<file path="config.mk">
export PLATFORM = ihp-sg13g2
export DESIGN_NAME = mult_share_arbiter
export DESIGN_NICKNAME = d
export VERILOG_FILES = /design/src/rtl/mult_share_arbiter.sv
export SDC_FILE = /design/constraint.sdc
export NUM_CORES = 1
export LEC_CHECK = 0
export ABC_AREA = 0
export BUFFER_PORTS_ARGS = -buffer_cell sg13g2_buf_2
export CORE_MARGIN = 25
export CORE_UTILIZATION = 52
export CTS_CLUSTER_DIAMETER = 30
export DETAILED_ROUTE_END_ITERATION = 8
export HOLD_SLACK_MARGIN = 0.06
export PLACE_DENSITY_LB_ADDON = 0.12
export SKIP_CTS_REPAIR_TIMING = 1
export SLEW_MARGIN = 25
export SYNTH_ARGS = -nofsm -noshare
export SYNTH_HDL_FRONTEND = slang
export SYNTH_SLANG_ARGS = --single-unit
</file>
<file path="constraint.sdc">
create_clock -name clk -period 3.7 [get_ports clk]
set_clock_uncertainty 0.1 [all_clocks]
set_input_delay 0.185 -clock clk [delete_from_list [all_inputs] [get_ports clk]]
set_output_delay 0.185 -clock clk [all_outputs]
set_load 0.01 [all_outputs]
</file>
<file path="src/rtl/mult_share_arbiter.sv">
// Round-robin arbiter that time-shares one multiply unit between N_REQ requesters.
// It latches the winner's operands, pulses start, then returns the product or a timeout error.
module mult_share_arbiter #(
    parameter int N_REQ   = 2,
    parameter int WIDTH   = 16,
    parameter int TIMEOUT = 64
) (
    input  logic                     clk,
    input  logic                     nRST,
    input  logic [N_REQ-1:0]         req,
    input  logic [N_REQ*WIDTH-1:0]   op_a,
    input  logic [N_REQ*WIDTH-1:0]   op_b,
    output logic [N_REQ-1:0]         gnt,
    output logic [N_REQ-1:0]         done,
    output logic [WIDTH-1:0]         result,
    output logic                     err,
    output logic                     busy,
    output logic                     mult_start,
    output logic [WIDTH-1:0]         mult_in1,
    output logic [WIDTH-1:0]         mult_in2,
    input  logic [WIDTH-1:0]         mult_out,
    input  logic                     mult_finish
);

    localparam int IDX_W = $clog2(N_REQ);
    localparam int TMR_W = $clog2(TIMEOUT);

    typedef enum logic [1:0] {
        IDLE,
        ISSUE,
        WAIT,
        RESP
    } state_t;

    state_t             state_q, state_d;
    logic [IDX_W-1:0]   ptr_q, ptr_d;
    logic [IDX_W-1:0]   win_q, win_d;
    logic [TMR_W-1:0]   timer_q, timer_d;
    logic [N_REQ-1:0]   gnt_q, gnt_d;
    logic [N_REQ-1:0]   done_q, done_d;
    logic [WIDTH-1:0]   result_q, result_d;
    logic               err_q, err_d;
    logic               busy_q, busy_d;
    logic               start_q, start_d;
    logic [WIDTH-1:0]   in1_q, in1_d;
    logic [WIDTH-1:0]   in2_q, in2_d;

    logic               found;
    logic [IDX_W-1:0]   win_idx;
    logic [IDX_W-1:0]   cand;

    // Walk the requesters starting just after the last winner; the first set bit wins.
    always_comb begin
        found   = 1'b0;
        win_idx = '0;
        cand    = ptr_q;
        for (int i = 0; i < N_REQ; i++) begin
            cand = (cand == IDX_W'(N_REQ - 1)) ? '0 : cand + 1'b1;
            if (!found && req[cand]) begin
                found   = 1'b1;
                win_idx = cand;
            end
        end
    end

    always_comb begin
        state_d  = state_q;
        ptr_d    = ptr_q;
        win_d    = win_q;
        timer_d  = timer_q;
        gnt_d    = gnt_q;
        done_d   = done_q;
        result_d = result_q;
        err_d    = err_q;
        start_d  = start_q;
        in1_d    = in1_q;
        in2_d    = in2_q;

        case (state_q)
            IDLE: begin
                if (found) begin
                    gnt_d          = '0;
                    gnt_d[win_idx] = 1'b1;
                    win_d          = win_idx;
                    in1_d          = op_a[win_idx*WIDTH +: WIDTH];
                    in2_d          = op_b[win_idx*WIDTH +: WIDTH];
                    start_d        = 1'b1;
                    state_d        = ISSUE;
                end
            end
            ISSUE: begin
                start_d = 1'b0;
                timer_d = '0;
                state_d = WAIT;
            end
            WAIT: begin
                // A finish arriving on the last allowed cycle still counts as success.
                if (mult_finish) begin
                    result_d = mult_out;
                    err_d    = 1'b0;
                    done_d   = gnt_q;
                    state_d  = RESP;
                end else if (timer_q == TMR_W'(TIMEOUT - 1)) begin
                    result_d = '0;
                    err_d    = 1'b1;
                    done_d   = gnt_q;
                    state_d  = RESP;
                end else begin
                    timer_d = timer_q + 1'b1;
                end
            end
            RESP: begin
                done_d  = '0;
                err_d   = 1'b0;
                gnt_d   = '0;
                ptr_d   = win_q;
                state_d = IDLE;
            end
            default: begin
                state_d = IDLE;
            end
        endcase

        busy_d = (state_d != IDLE);
    end

    always_ff @(posedge clk or posedge nRST) begin
        if (nRST) begin
            state_q  <= IDLE;
            ptr_q    <= IDX_W'(N_REQ - 1);
            win_q    <= '0;
            timer_q  <= '0;
            gnt_q    <= '0;
            done_q   <= '0;
            result_q <= '0;
            err_q    <= 1'b0;
            busy_q   <= 1'b0;
            start_q  <= 1'b0;
            in1_q    <= '0;
            in2_q    <= '0;
        end else begin
            state_q  <= state_d;
            ptr_q    <= ptr_d;
            win_q    <= win_d;
            timer_q  <= timer_d;
            gnt_q    <= gnt_d;
            done_q   <= done_d;
            result_q <= result_d;
            err_q    <= err_d;
            busy_q   <= busy_d;
            start_q  <= start_d;
            in1_q    <= in1_d;
            in2_q    <= in2_d;
        end
    end

    assign gnt        = gnt_q;
    assign done       = done_q;
    assign result     = result_q;
    assign err        = err_q;
    assign busy       = busy_q;
    assign mult_start = start_q;
    assign mult_in1   = in1_q;
    assign mult_in2   = in2_q;

endmodule

</file>
* Yosys cells after proc, flatten, opt, wreduce, memory -nomap -nowiden
Index checks and enable logic that the tools add are counted.
** Storage, ports and cells
- Logic and storage cells :: 76
- Input bits :: 85
- Flip-flop bits (word level) :: 65
- Output and inout port bits :: 55
** Operators by class
- Reduce and logical (&&, ||, !) cells :: 16
- Mux-type cells :: 31
- Add/sub/neg operators :: 3
- Eq/ne operators :: 8
- Shifts and indexed selects :: 2
- Magnitude comparators :: 4
** Operators with widths (number)
- $shiftx A32 B6 Y16 :: 2
- $mux W16 :: 2
- $mux W1 :: 14
- $mux W2 :: 6
- $mux W6 :: 2
- $pmux W6 S2 :: 1
- $reduce_bool A2 Y1 :: 6
- $reduce_and A2 Y1 :: 5
- $pmux W2 S2 :: 2
- $pmux W2 S4 :: 1
- $add A6 B1 Y6 const B :: 1
- $eq A6 B6 Y1 const B :: 1
- $lt A1 B2 Y1 const B :: 3
- $ne A2 B2 Y1 const B :: 3
- $eq A2 B2 Y1 const B :: 2
- $pmux W1 S2 :: 2
- $ne A3 B3 Y1 const B :: 1
- $reduce_and A3 Y1 :: 1
- $add A1 B1 Y1 const B :: 2
- $eq A2 B1 Y1 const B :: 1
- $logic_and A1 B1 Y1 :: 2
- $logic_not A2 Y1 :: 1
- $demux W1 S1 :: 1
- $ge A1 B1 Y1 const B :: 1
- $logic_not A1 Y1 :: 1

* Depth between registers and ports, before layout
Gate-level depths: netlist of the first run.
- Word-level depth :: 14
- Gate-level depth with buffers :: 7
- Depth with buffers taken out :: 4

* Worst setup path before layout of the first run
No wires, ideal clock.
- Kind :: reg2reg
- Start point :: register timer_q[0]
- End point :: register result_q[10] (netlist: result[10])
- Clock period less this slack :: 1.143 ns
- Required time :: 3.481 ns
- Arrival time :: 0.924 ns
- Stages on the path, launching flop included :: 7
- Slack :: 2.557 ns
- Path buffers :: 2
- Library setup time :: 0.119 ns
- Cells stage by stage :: dfrbpq_1 > nand4_1 > nor2_2 > o21ai_1 > buf_4 > buf_16 > a21o_1
** Between the ends
- Longest elaborated chain between the ends :: 3
** Ends and longest elaborated chain
- start, declared :: RTL line 38 : logic [TMR_W-1:0] timer_q, timer_d;
- start signal, assigned :: RTL line 145 : timer_q <= timer_d;
- $eq A6 B6 Y1 :: RTL line 103 : end else if (timer_q == TMR_W'(TIMEOUT - 1)) begin
- $reduce_bool A2 Y1 (no source line)
- $reduce_and A2 Y1 (no source line)
- end signal, assigned :: RTL line 148 : result_q <= result_d;
- end, declared :: RTL line 41 : logic [WIDTH-1:0] result_q, result_d;
No other way between the ends.
A chain may end at the register's enable or synchronous reset.

* Worst setup path in the final report of the first run
- Start point :: register state_q[1]
- End point :: register in1_q[8] (netlist: mult_in1[8])
** Between the ends
- Longest elaborated chain between the ends :: 2
** Ends and longest elaborated chain
- start, declared :: RTL line 35 : state_t state_q, state_d;
- start signal, assigned :: RTL line 142 : state_q <= state_d;
- $logic_not A2 Y1 :: RTL line 79 : case (state_q)
- $reduce_and A2 Y1 (no source line)
- end signal, assigned :: RTL line 152 : in1_q <= in1_d;
- end, declared :: RTL line 45 : logic [WIDTH-1:0] in1_q, in1_d;
No other way between the ends.

==> results of run 1 <==
==> path summary, 6_finish.rpt <==
check	end
min in group asynchronous	mult_in2[9]
max in group asynchronous	timer_q[2]
min reg2reg	mult_in1[9]
min	mult_start
max reg2reg	mult_in1[8]
max	mult_in1[8]
==> cell usage in the layout (no fill, tap or decap) <==
cell	count
sg13g2_buf_2	139
sg13g2_dlygate4sd3_1	84
sg13g2_nand2_1	73
sg13g2_dfrbpq_1	65
sg13g2_a22oi_1	32
sg13g2_buf_1	28
sg13g2_inv_1	24
sg13g2_and2_1	19
sg13g2_a21o_1	19
sg13g2_buf_8	16
sg13g2_o21ai_1	9
sg13g2_a21oi_1	8
sg13g2_nand2b_1	6
sg13g2_nor2_1	6
sg13g2_nor2b_1	3
sg13g2_nor3_1	3
sg13g2_nand4_1	2
sg13g2_nor2_2	2
sg13g2_nand3_1	2
sg13g2_and3_1	2
sg13g2_nor4_1	2
sg13g2_and4_1	1
sg13g2_a221oi_1	1
sg13g2_buf_4	1
==> registers in the layout, indices dropped and copies added, names as in the netlist <==
| register | flops |
|---|---|
| mult_in1 | 16 |
| mult_in2 | 16 |
| result | 16 |
| timer_q | 6 |
| done | 2 |
| gnt | 2 |
| state_q | 2 |
| busy | 1 |
| err | 1 |
| mult_start | 1 |
| ptr_q | 1 |
| win_q | 1 |
==> cells by family (layout without fill, tap and decap cells) <==
family / count (synthesis) / count (layout) / share of synthesized area, %
AND/OR/NAND/NOR: 121 / 121 / 19.0
AO/OA/AOI/OAI: 69 / 69 / 14.7
flip-flops: 65 / 65 / 61.8
buffers and inverters: 26 / 292 / 4.54
==> per-stage QoR <==
stage	area (µm²)	setup WS (ns)	total power, W	util (%)
2_1_floorplan	5150	2.07	0.00186	-
3_5_place_dp	6430	2.14	0.00221	68.9
5_1_grt	8280	1.71	0.00312	88.6
3_3_place_gp	6430	2.20	0.00219	68.9
6_report	8280	1.82	0.00298	88.6
4_1_cts	6910	2.13	0.00275	73.9
==> power groups by stage <==
stage                     combinational [W]  sequential [W]  clock [W]
after floorplan                    0.000339         0.00152          0
after global placement             0.000704         0.00148          0
after detailed placement           0.000720         0.00149          0
after CTS                          0.000724         0.00148   0.000552
after global routing                0.00100         0.00152   0.000596
final                              0.000925         0.00150   0.000560
==> worst register-to-register path: cells and delay by family (launching register included) <==
family / cells / stage delay (ns)
simple gates: 3 / 0.46
compound gates: 1 / 0.13
flops: 1 / 0.21
buf+inv: 3 / 0.86
==> per-layer routing <==
layer | wire [µm] | up-vias | part of all wire [%]
Metal4 | 1220 | 0 | 6.9
Metal2 | 10300 | 1588 | 58
Metal1 | - | 1531 | -
Metal5 | 0 | - | 0
Metal3 | 6260 | 194 | 35
==> layout make-up <==
type | count | area share [%]
Clock buffer | 17 | 4.73
Multi-Input combinational cell | 190 | 21.0
Clock inverter | 15 | 0.986
Timing Repair Buffer | 251 | 34.3
Sequential cell | 65 | 38.5
Inverter | 9 | 0.592
==> impl_metrics.json, run 1 <==
{
  "status": "finished with violations",
  "failed_checks": "max-fanout violations",
  "die_area_um2": 22400,
  "route.detailed.drc": 0,
  "yosys.area.top_type": "sg13g2_dfrbpq_1",
  "final_report_setup_violation_count": 0,
  "dp_hpwl_um": 10300,
  "crit_fanout": 8,
  "layout_min_cycle_time_ns": 1.88,
  "combinational_group_share_of_total_power_pct": 31.0,
  "first_global_vias": 2646,
  "grt_most_used_layer": "Metal2",
  "cts_made_buffers": 17,
  "antenna_violating_nets_post_route": 0,
  "yosys.area.top_type_share_pct": 61.8,
  "max-vdd-ir-drop_mv": 4.85,
  "die_h_um": 150,
  "fill_cells": 257,
  "place.gp.congestion": 0.590,
  "post_layout_nonfiller_instances": 547,
  "grt_pass1_wl_um": 18400,
  "global_route.usage.metal2_pct": 20.8,
  "timing.critical_path.to_type": "register",
  "antenna_cells": 0,
  "worstMarginPinSlew_ns": 0.300,
  "timing_max_transition_violations_final": 0,
  "htreeDepth": 4,
  "timing.hold.worst.class": "input port to register",
  "crit_buf_inv": 3,
  "hold_path_depth": 5,
  "worstReg2RegStart": "state_q[1]",
  "ff_latch_area_um2": 3180,
  "pwr_cell_area_nw_per_um2": 360,
  "synth.top_cells.by_count": "sg13g2_nand2_1 (73), sg13g2_dfrbpq_1 (65), sg13g2_a22oi_1 (32), sg13g2_a21o_1 (19), sg13g2_and2_1 (19)",
  "layout_cell_share_with_drive_strength_beyond_1_pct": 28.9,
  "synth_top_cells_by_area": "sg13g2_dfrbpq_1 (62%), sg13g2_nand2_1 (10%), sg13g2_a22oi_1 (6.7%), sg13g2_a21o_1 (4.7%), sg13g2_and2_1 (3.3%)",
  "critical_path_cell_count": 7,
  "antenna_found_initial": 0,
  "slew-limit-headroom_pct": 88.0,
  "grt_util_metal3_pct": 11.2,
  "crit_path_start_kind": "register",
  "synth_fp_nets": 366,
  "ys_ff_latch": 65,
  "top_level_ports": 140,
  "dpl.cell_count": 431,
  "dominant_cell_by_count_in_the_synthesized_netlist": "sg13g2_nand2_1",
  "criticalPathCategory": "register to register",
  "clockPowerShare_pct": 18.8,
  "wl_per_cell_um": 32.5,
  "synthesis.area_um2": 5150,
  "critical_path_required_ns": 3.81,
  "cp_dominant_cell_by_count": "sg13g2_buf_1",
  "via_count": 3313,
  "crit_path_start": "state_q[1]",
  "ys.warnings.count": 1,
  "grtUsagemetal4_pct": 0,
  "synth_cell_type_count": 23,
  "routed_wl_um": 17800,
  "vias_per_cell": 6.06,
  "die_width_um": 150,
  "final_hold_viol_count": 0,
  "max_cap_violations": 0,
  "min-delay-start": "req[1]",
  "netSwitchingPower_w": 0.000820,
  "setup_total_negative_slack_ns": 0,
  "max_clock_freq_ghz": 0.531,
  "switching_share_pct": 27.5,
  "clock_tree_from_tritoncts": "built",
  "core_area_um2": 9340,
  "cts-root-to-sink-buffers": 2,
  "drt-initial-drc-count": 391,
  "track_usage_pct": 7.73,
  "path_cells": "nor2_1, and3_1, buf_1, buf_1, a22oi_1, dlygate4sd3_1, nand2_1",
  "tapcell.inserted": 0,
  "globalRouteOverflowTotal": 0,
  "synthesis.area_per_instance_um2": 18.3,
  "worst_ep_arrival_ns": 1.99,
  "drv_fanout": 1,
  "fin_crit_sh_pct": 50.9,
  "slowest_stage": "sg13g2_dlygate4sd3_1",
  "unrepaired_setup_endpoints_after_global_routing": "no",
  "cp_top_family": "buffers and inverters",
  "power_leakage_nw": 160,
  "multi_input_area_um2": 1740,
  "postSynthCellCount": 281,
  "internal-power_w": 0.00216,
  "pin_count_of_the_biggest_net_entering_global_routing": 17,
  "floorplan.initialDensity_pct": 55.2,
  "source_to_sink_clock_delay_at_the_later_pin_of_the_worst_skew_pair_ns": 0.33,
  "p_seq_share_pct": 50.2,
  "synth_sequential_area_ratio_pct": 61.8,
  "row_count": 25,
  "firstDrtPassIters": 5,
  "timing.reg2reg.setup_slack_ns": 1.82,
  "area.growth.synth_to_final_pct": 60.6,
  "root_buffer": "sg13g2_buf_4",
  "cts.sink_count": 65,
  "cpPeakStageDelay_ns": 0.43,
  "number_of_input_and_output_port_buffers_inserted": 139,
  "synth_flop_cell": "sg13g2_dfrbpq_1",
  "hold_ws_ns": 0.0842,
  "reg2reg_depth": 7,
  "clock_transition_time_at_the_flip_flop_clock_pins_of_the_worst_setup_and_hold_paths_ns": 0.03,
  "finalNetCount": 619
}
Note: power is estimated with default switching activity, not from simulation.
==> run 2: changes to the inputs <==
CORE_UTILIZATION = 43   (was 52)
clock period = 1.7 ns   (was 3.7 ns; I/O delays follow)
==> impl_metrics.json, run 2 (same netlist as run 1, synthesis figures left out) <==
{
  "cts.sink_count": 65,
  "reg2reg_depth": 6,
  "antenna_cells": 0,
  "worst_ep_arrival_ns": 1.73,
  "timing_max_transition_violations_final": 0,
  "pin_count_of_the_biggest_net_entering_global_routing": 17,
  "max-vdd-ir-drop_mv": 16.9,
  "mostFrequentLayoutCell": "sg13g2_buf_2",
  "timing.critical_path.to_type": "register",
  "globalRouteOverflowTotal": 0,
  "hold_path_depth": 2,
  "antenna_violating_nets_post_route": 0,
  "vias_per_cell": 5.37,
  "tapcell.inserted": 0,
  "worstMarginPinSlew_ns": 0.415,
  "finalNetCount": 622,
  "crit_fanout": 8,
  "cts-root-to-sink-buffers": 2,
  "core_area_um2": 11500,
  "drt-initial-drc-count": 234,
  "timing.hold.worst.class": "register to register",
  "failed_checks": "max-fanout violations",
  "crit_path_start_kind": "register",
  "clock_tree_from_tritoncts": "built",
  "max_clock_freq_ghz": 0.617,
  "dp_hpwl_um": 10300,
  "status": "finished with violations",
  "wl_per_cell_um": 26.5,
  "final_cell_mix": "sg13g2_buf_2 (145), sg13g2_dlygate4sd3_1 (85), sg13g2_nand2_1 (73)",
  "final_hold_viol_count": 0,
  "routed_wl_um": 14600,
  "criticalPathCategory": "register to register",
  "final_report_setup_violation_count": 0,
  "antenna_found_initial": 0,
  "cts_made_buffers": 17,
  "layout_min_cycle_time_ns": 1.62,
  "route.detailed.drc": 0,
  "place.gp.congestion": 0.538,
  "max_cap_violations": 0,
  "clock_transition_time_at_the_flip_flop_clock_pins_of_the_worst_setup_and_hold_paths_ns": 0.03,
  "root_buffer": "sg13g2_buf_4",
  "layout_cell_share_with_drive_strength_beyond_1_pct": 30.0,
  "source_to_sink_clock_delay_at_the_later_pin_of_the_worst_skew_pair_ns": 0.32,
  "post-layout-total-power_w": 0.00618,
  "die_area_um2": 25400,
  "post_layout_nonfiller_instances": 550,
  "number_of_input_and_output_port_buffers_inserted": 139,
  "htreeDepth": 4,
  "power_leakage_nw": 279,
  "critical_path_required_ns": 1.81,
  "die_width_um": 159,
  "die_h_um": 159,
  "dpl.cell_count": 433,
  "top_level_ports": 140,
  "slew-limit-headroom_pct": 83.5,
  "firstDrtPassIters": 4,
  "grt_pass1_wl_um": 18700,
  "row_count": 28,
  "area.growth.synth_to_final_pct": 61.6,
  "via_count": 2956,
  "first_global_vias": 2663,
  "setup_total_negative_slack_ns": 0,
  "drv_fanout": 1,
  "floorplan.initialDensity_pct": 44.7,
  "track_usage_pct": 6.64,
  "pwr_cell_area_nw_per_um2": 741,
  "post_layout_utilization_of_the_core_pct": 72.2,
  "fin_crit_sh_pct": 95.4
}
[run 2: cell count changes in the layout (fill, tap and decap cells not counted)]
cell | before | now
sg13g2_buf_4 | 1 | 2
sg13g2_buf_2 | 139 | 145
sg13g2_buf_1 | 28 | 23
sg13g2_dlygate4sd3_1 | 84 | 85
[run 2: worst paths after layout]
| path | start | to | slack [ns] |
|---|---|---|---|
| worst min register to register | mult_in1[10] | mult_in1[10] | 0.18 |
| max in group asynchronous | nRST | mult_in1[5] | 0.61 |
| worst max-delay path | state_q[1] | mult_in2[6] | 0.08 |
| min in group asynchronous | nRST | result[10] | 0.35 |
| worst min-delay path | mult_in1[10] | mult_in1[10] | 0.18 |
| worst max register to register | state_q[1] | mult_in2[6] | 0.08 |
[run 2: area by class of cell]
| class | count | area, µm² |
|---|---|---|
| multi-input cells | 190 | 1740 |
| flip-flops and latches | 65 | 3180 |
| fillers | 520 | 3200 |
| clock buffers | 17 | 392 |
| inverters | 9 | 49.0 |
| clock inverters | 15 | 81.6 |
| repair buffers | 254 | 2880 |
[run 2: report_power, final]
part	total (W)	internal [W]	switching, W
registers	0.00322	0.00300	0.000226
clock network	0.00117	0.000733	0.000438
logic	0.00178	0.000909	0.000872
total	0.00618	0.00464	0.00154
[run 2: critical path: stages, from the launching register on]
cell and delay, ns:
sg13g2_dfrbpq_1 0.23, sg13g2_nor2_1 0.15, sg13g2_and3_1 0.27, sg13g2_buf_1 0.22, sg13g2_a22oi_1 0.10, sg13g2_dlygate4sd3_1 0.41, sg13g2_nand2_1 0.04
[run 2: layer usage]
layer	wire length, µm	GRT usage, %
Metal4	409	0
Metal3	5410	10.1
Metal5	0	0
Metal2	8770	17.3
[run 2: metrics by stage]
step           cell area, µm²  hold slack (ns)  worst slack, ns
2_1_floorplan            5150            0.113            0.170
3_3_place_gp             6470            0.168            0.291
3_5_place_dp             6470            0.172            0.200
4_1_cts                  6940           -0.164            0.184
5_1_grt                  8330            0.194          -0.0231
6_report                 8330            0.177           0.0783
==> run 3: changes to the inputs <==
ABC_AREA = 1   (was 0)
CORE_UTILIZATION = 44   (was 43)
==> impl_metrics.json, run 3 <==
{
  "via_count": 3148,
  "yosys.area.top_type": "sg13g2_dfrbpq_1",
  "crit_path_start_kind": "input port",
  "metal3_wirelength_um": 6530,
  "source_to_sink_clock_delay_at_the_later_pin_of_the_worst_skew_pair_ns": 0.33,
  "synth_flop_cell": "sg13g2_dfrbpq_1",
  "switching_share_pct": 26.3,
  "number_of_input_and_output_port_buffers_inserted": 139,
  "place.gp.congestion": 0.570,
  "dominant_cell_by_count_in_the_synthesized_netlist": "sg13g2_nand2_1",
  "pwr_cell_area_nw_per_um2": 729,
  "grt_pass1_wl_um": 19800,
  "antenna_found_initial": 0,
  "worst_ep_arrival_ns": 1.63,
  "firstDrtPassIters": 4,
  "synthesis.area_per_instance_um2": 16.2,
  "post_layout_utilization_of_the_core_pct": 73.9,
  "drv_fanout": 1,
  "clock_tree_from_tritoncts": "built",
  "slowest_stage": "sg13g2_dlygate4sd3_1",
  "final_hold_viol_count": 0,
  "mostFrequentLayoutCell": "sg13g2_buf_2",
  "combinational_group_share_of_total_power_pct": 29.0,
  "root_buffer": "sg13g2_buf_4",
  "max_cap_violations": 0,
  "globalRouteOverflowTotal": 0,
  "timing.hold.worst.class": "register to register",
  "dp_hpwl_um": 11100,
  "postSynthCellCount": 329,
  "routed_wl_um": 15700,
  "die_h_um": 160,
  "synth.top_cells.by_count": "sg13g2_nand2_1 (137), sg13g2_dfrbpq_1 (65), sg13g2_nand3_1 (40), sg13g2_nand2_2 (21), sg13g2_inv_1 (18)",
  "clockPowerShare_pct": 19.0,
  "htreeDepth": 4,
  "pin_count_of_the_biggest_net_entering_global_routing": 17,
  "worstMarginPinSlew_ns": 0.248,
  "antenna_cells": 0,
  "path_cells": "dlygate4sd3_1, buf_2, inv_1, a21oi_1, nand2_1, nor2b_1, buf_2, nand2_1, nand3_1, dlygate4sd3_1",
  "ys_ff_latch": 65,
  "timing_max_transition_violations_final": 0,
  "core_area_um2": 11600,
  "metal4WireLength_um": 404,
  "cpPeakStageDelay_ns": 0.36,
  "antenna_violating_nets_post_route": 0,
  "slew-limit-headroom_pct": 90.1,
  "synth_sequential_area_ratio_pct": 59.6,
  "ys.warnings.count": 1,
  "cts_made_buffers": 17,
  "synth_cell_type_count": 20,
  "synth_fp_nets": 414,
  "wl_per_cell_um": 26.0,
  "failed_checks": "max-fanout violations",
  "synth_top_cells_by_area": "sg13g2_dfrbpq_1 (60%), sg13g2_nand2_1 (19%), sg13g2_nand3_1 (6.8%), sg13g2_nand2_2 (4.3%), sg13g2_inv_1 (1.8%)",
  "wl_metal2_um": 8800,
  "vias_per_cell": 5.21,
  "synthesis.area_um2": 5340,
  "die_width_um": 160,
  "tapcell.inserted": 0,
  "row_count": 28,
  "layout_cell_share_with_drive_strength_beyond_1_pct": 30.1,
  "die_area_um2": 25700,
  "track_usage_pct": 7.11,
  "finalNetCount": 676,
  "status": "finished with violations",
  "layout_min_cycle_time_ns": 1.52,
  "top_level_ports": 140,
  "max_clock_freq_ghz": 0.660,
  "netSwitchingPower_w": 0.00164,
  "highest-signal-layer": "Metal4",
  "power_leakage_nw": 269,
  "first_global_vias": 2882,
  "area.growth.synth_to_final_pct": 60.3,
  "crit_fanout": 8,
  "post_layout_nonfiller_instances": 604,
  "route.detailed.drc": 0,
  "unrepaired_setup_endpoints_after_global_routing": "no",
  "fin_crit_sh_pct": 89.2,
  "final_cell_mix": "sg13g2_buf_2 (140), sg13g2_nand2_1 (137), sg13g2_dlygate4sd3_1 (86)",
  "critical_path_required_ns": 1.82,
  "criticalPathCategory": "input port to register",
  "drt-initial-drc-count": 224,
  "cts.sink_count": 65,
  "clock_transition_time_at_the_flip_flop_clock_pins_of_the_worst_setup_and_hold_paths_ns": 0.03,
  "max-vdd-ir-drop_mv": 9.34,
  "dpl.cell_count": 486,
  "timing.critical_path.to_type": "register",
  "yosys.area.top_type_share_pct": 59.6,
  "setup_total_negative_slack_ns": 0,
  "cts-root-to-sink-buffers": 2,
  "final_report_setup_violation_count": 0,
  "internal-power_w": 0.00459,
  "floorplan.initialDensity_pct": 46.1,
  "p_seq_share_pct": 52.0
}
==> run 3: cell types whose count changed after synthesis, sizes merged, moves of 3 or more <==
cell,previous run,this run
buf,17,13
nor2,8,11
nand2,73,158
nand3,2,40
a22oi,32,4
inv,9,18
nand2b,6,2
and2,19,1
a21oi,8,3
a21o,19,1
==> run 3: stage by stage <==
step           hold slack [ns]  setup slack [ns]  instance area [µm²]  power [W]
2_1_floorplan           0.0878             0.170                 5340    0.00409
3_5_place_dp             0.157             0.360                 6680    0.00488
6_report                 0.187             0.184                 8560    0.00624
5_1_grt                  0.186            0.0515                 8560    0.00657
3_3_place_gp             0.155             0.425                 6680    0.00484
4_1_cts                 -0.194             0.334                 7160    0.00608
==> run 3: power by group through the flow <==
stage | sequential [W] | clock [W] | combinational, W
floorplan | 0.00334 | 0 | 0.000749
global placement | 0.00324 | 0 | 0.00160
detailed placement | 0.00325 | 0 | 0.00163
CTS | 0.00324 | 0.00121 | 0.00163
global route | 0.00330 | 0.00127 | 0.00200
finish | 0.00325 | 0.00119 | 0.00181
==> run 3: critical path, delay by kind of cell <==
| family | cells | cell delay (ns) |
|---|---|---|
| AO/OA/AOI/OAI | 1 | 0.08 |
| AND/OR/NAND/NOR | 4 | 0.46 |
| buffers and inverters | 5 | 1.02 |
==> run 3: cell type report <==
class	instances	area [µm²]
multi-input combinational	233	1910
fill	504	3020
clock buffer	17	392
timing repair buffer	256	2890
clock inverter	15	81.6
inverter	18	98.0
sequential	65	3180
==> run 3: final timing paths <==
check	startpoint	endpoint	slack (ns)	cells after the start
max	req[0]	mult_in1[5]	0.18	10
min	result[14]	result[14]	0.19	2
max reg2reg	state_q[1]	mult_in1[5]	0.19	7
min reg2reg	result[14]	result[14]	0.19	2
max in group asynchronous	nRST	timer_q[3]	0.68	5
min in group asynchronous	nRST	mult_in2[2]	0.38	3
==> run 3: logic make-up (layout without fill, tap and decap cells) <==
| group | count (synthesis) | in the layout | share of synthesized area [%] |
|---|---|---|---|
| buf+inv | 31 | 306 | 4.55 |
| flops | 65 | 65 | 59.6 |
| compound gates | 16 | 16 | 2.92 |
| simple gates | 217 | 217 | 32.9 |
==> run 3: per-layer routing <==
layer,track usage [%],vias up
Metal1,-,1628
Metal2,17.0,1441
Metal3,11.9,79
Metal4,0,0
Metal5,0,-
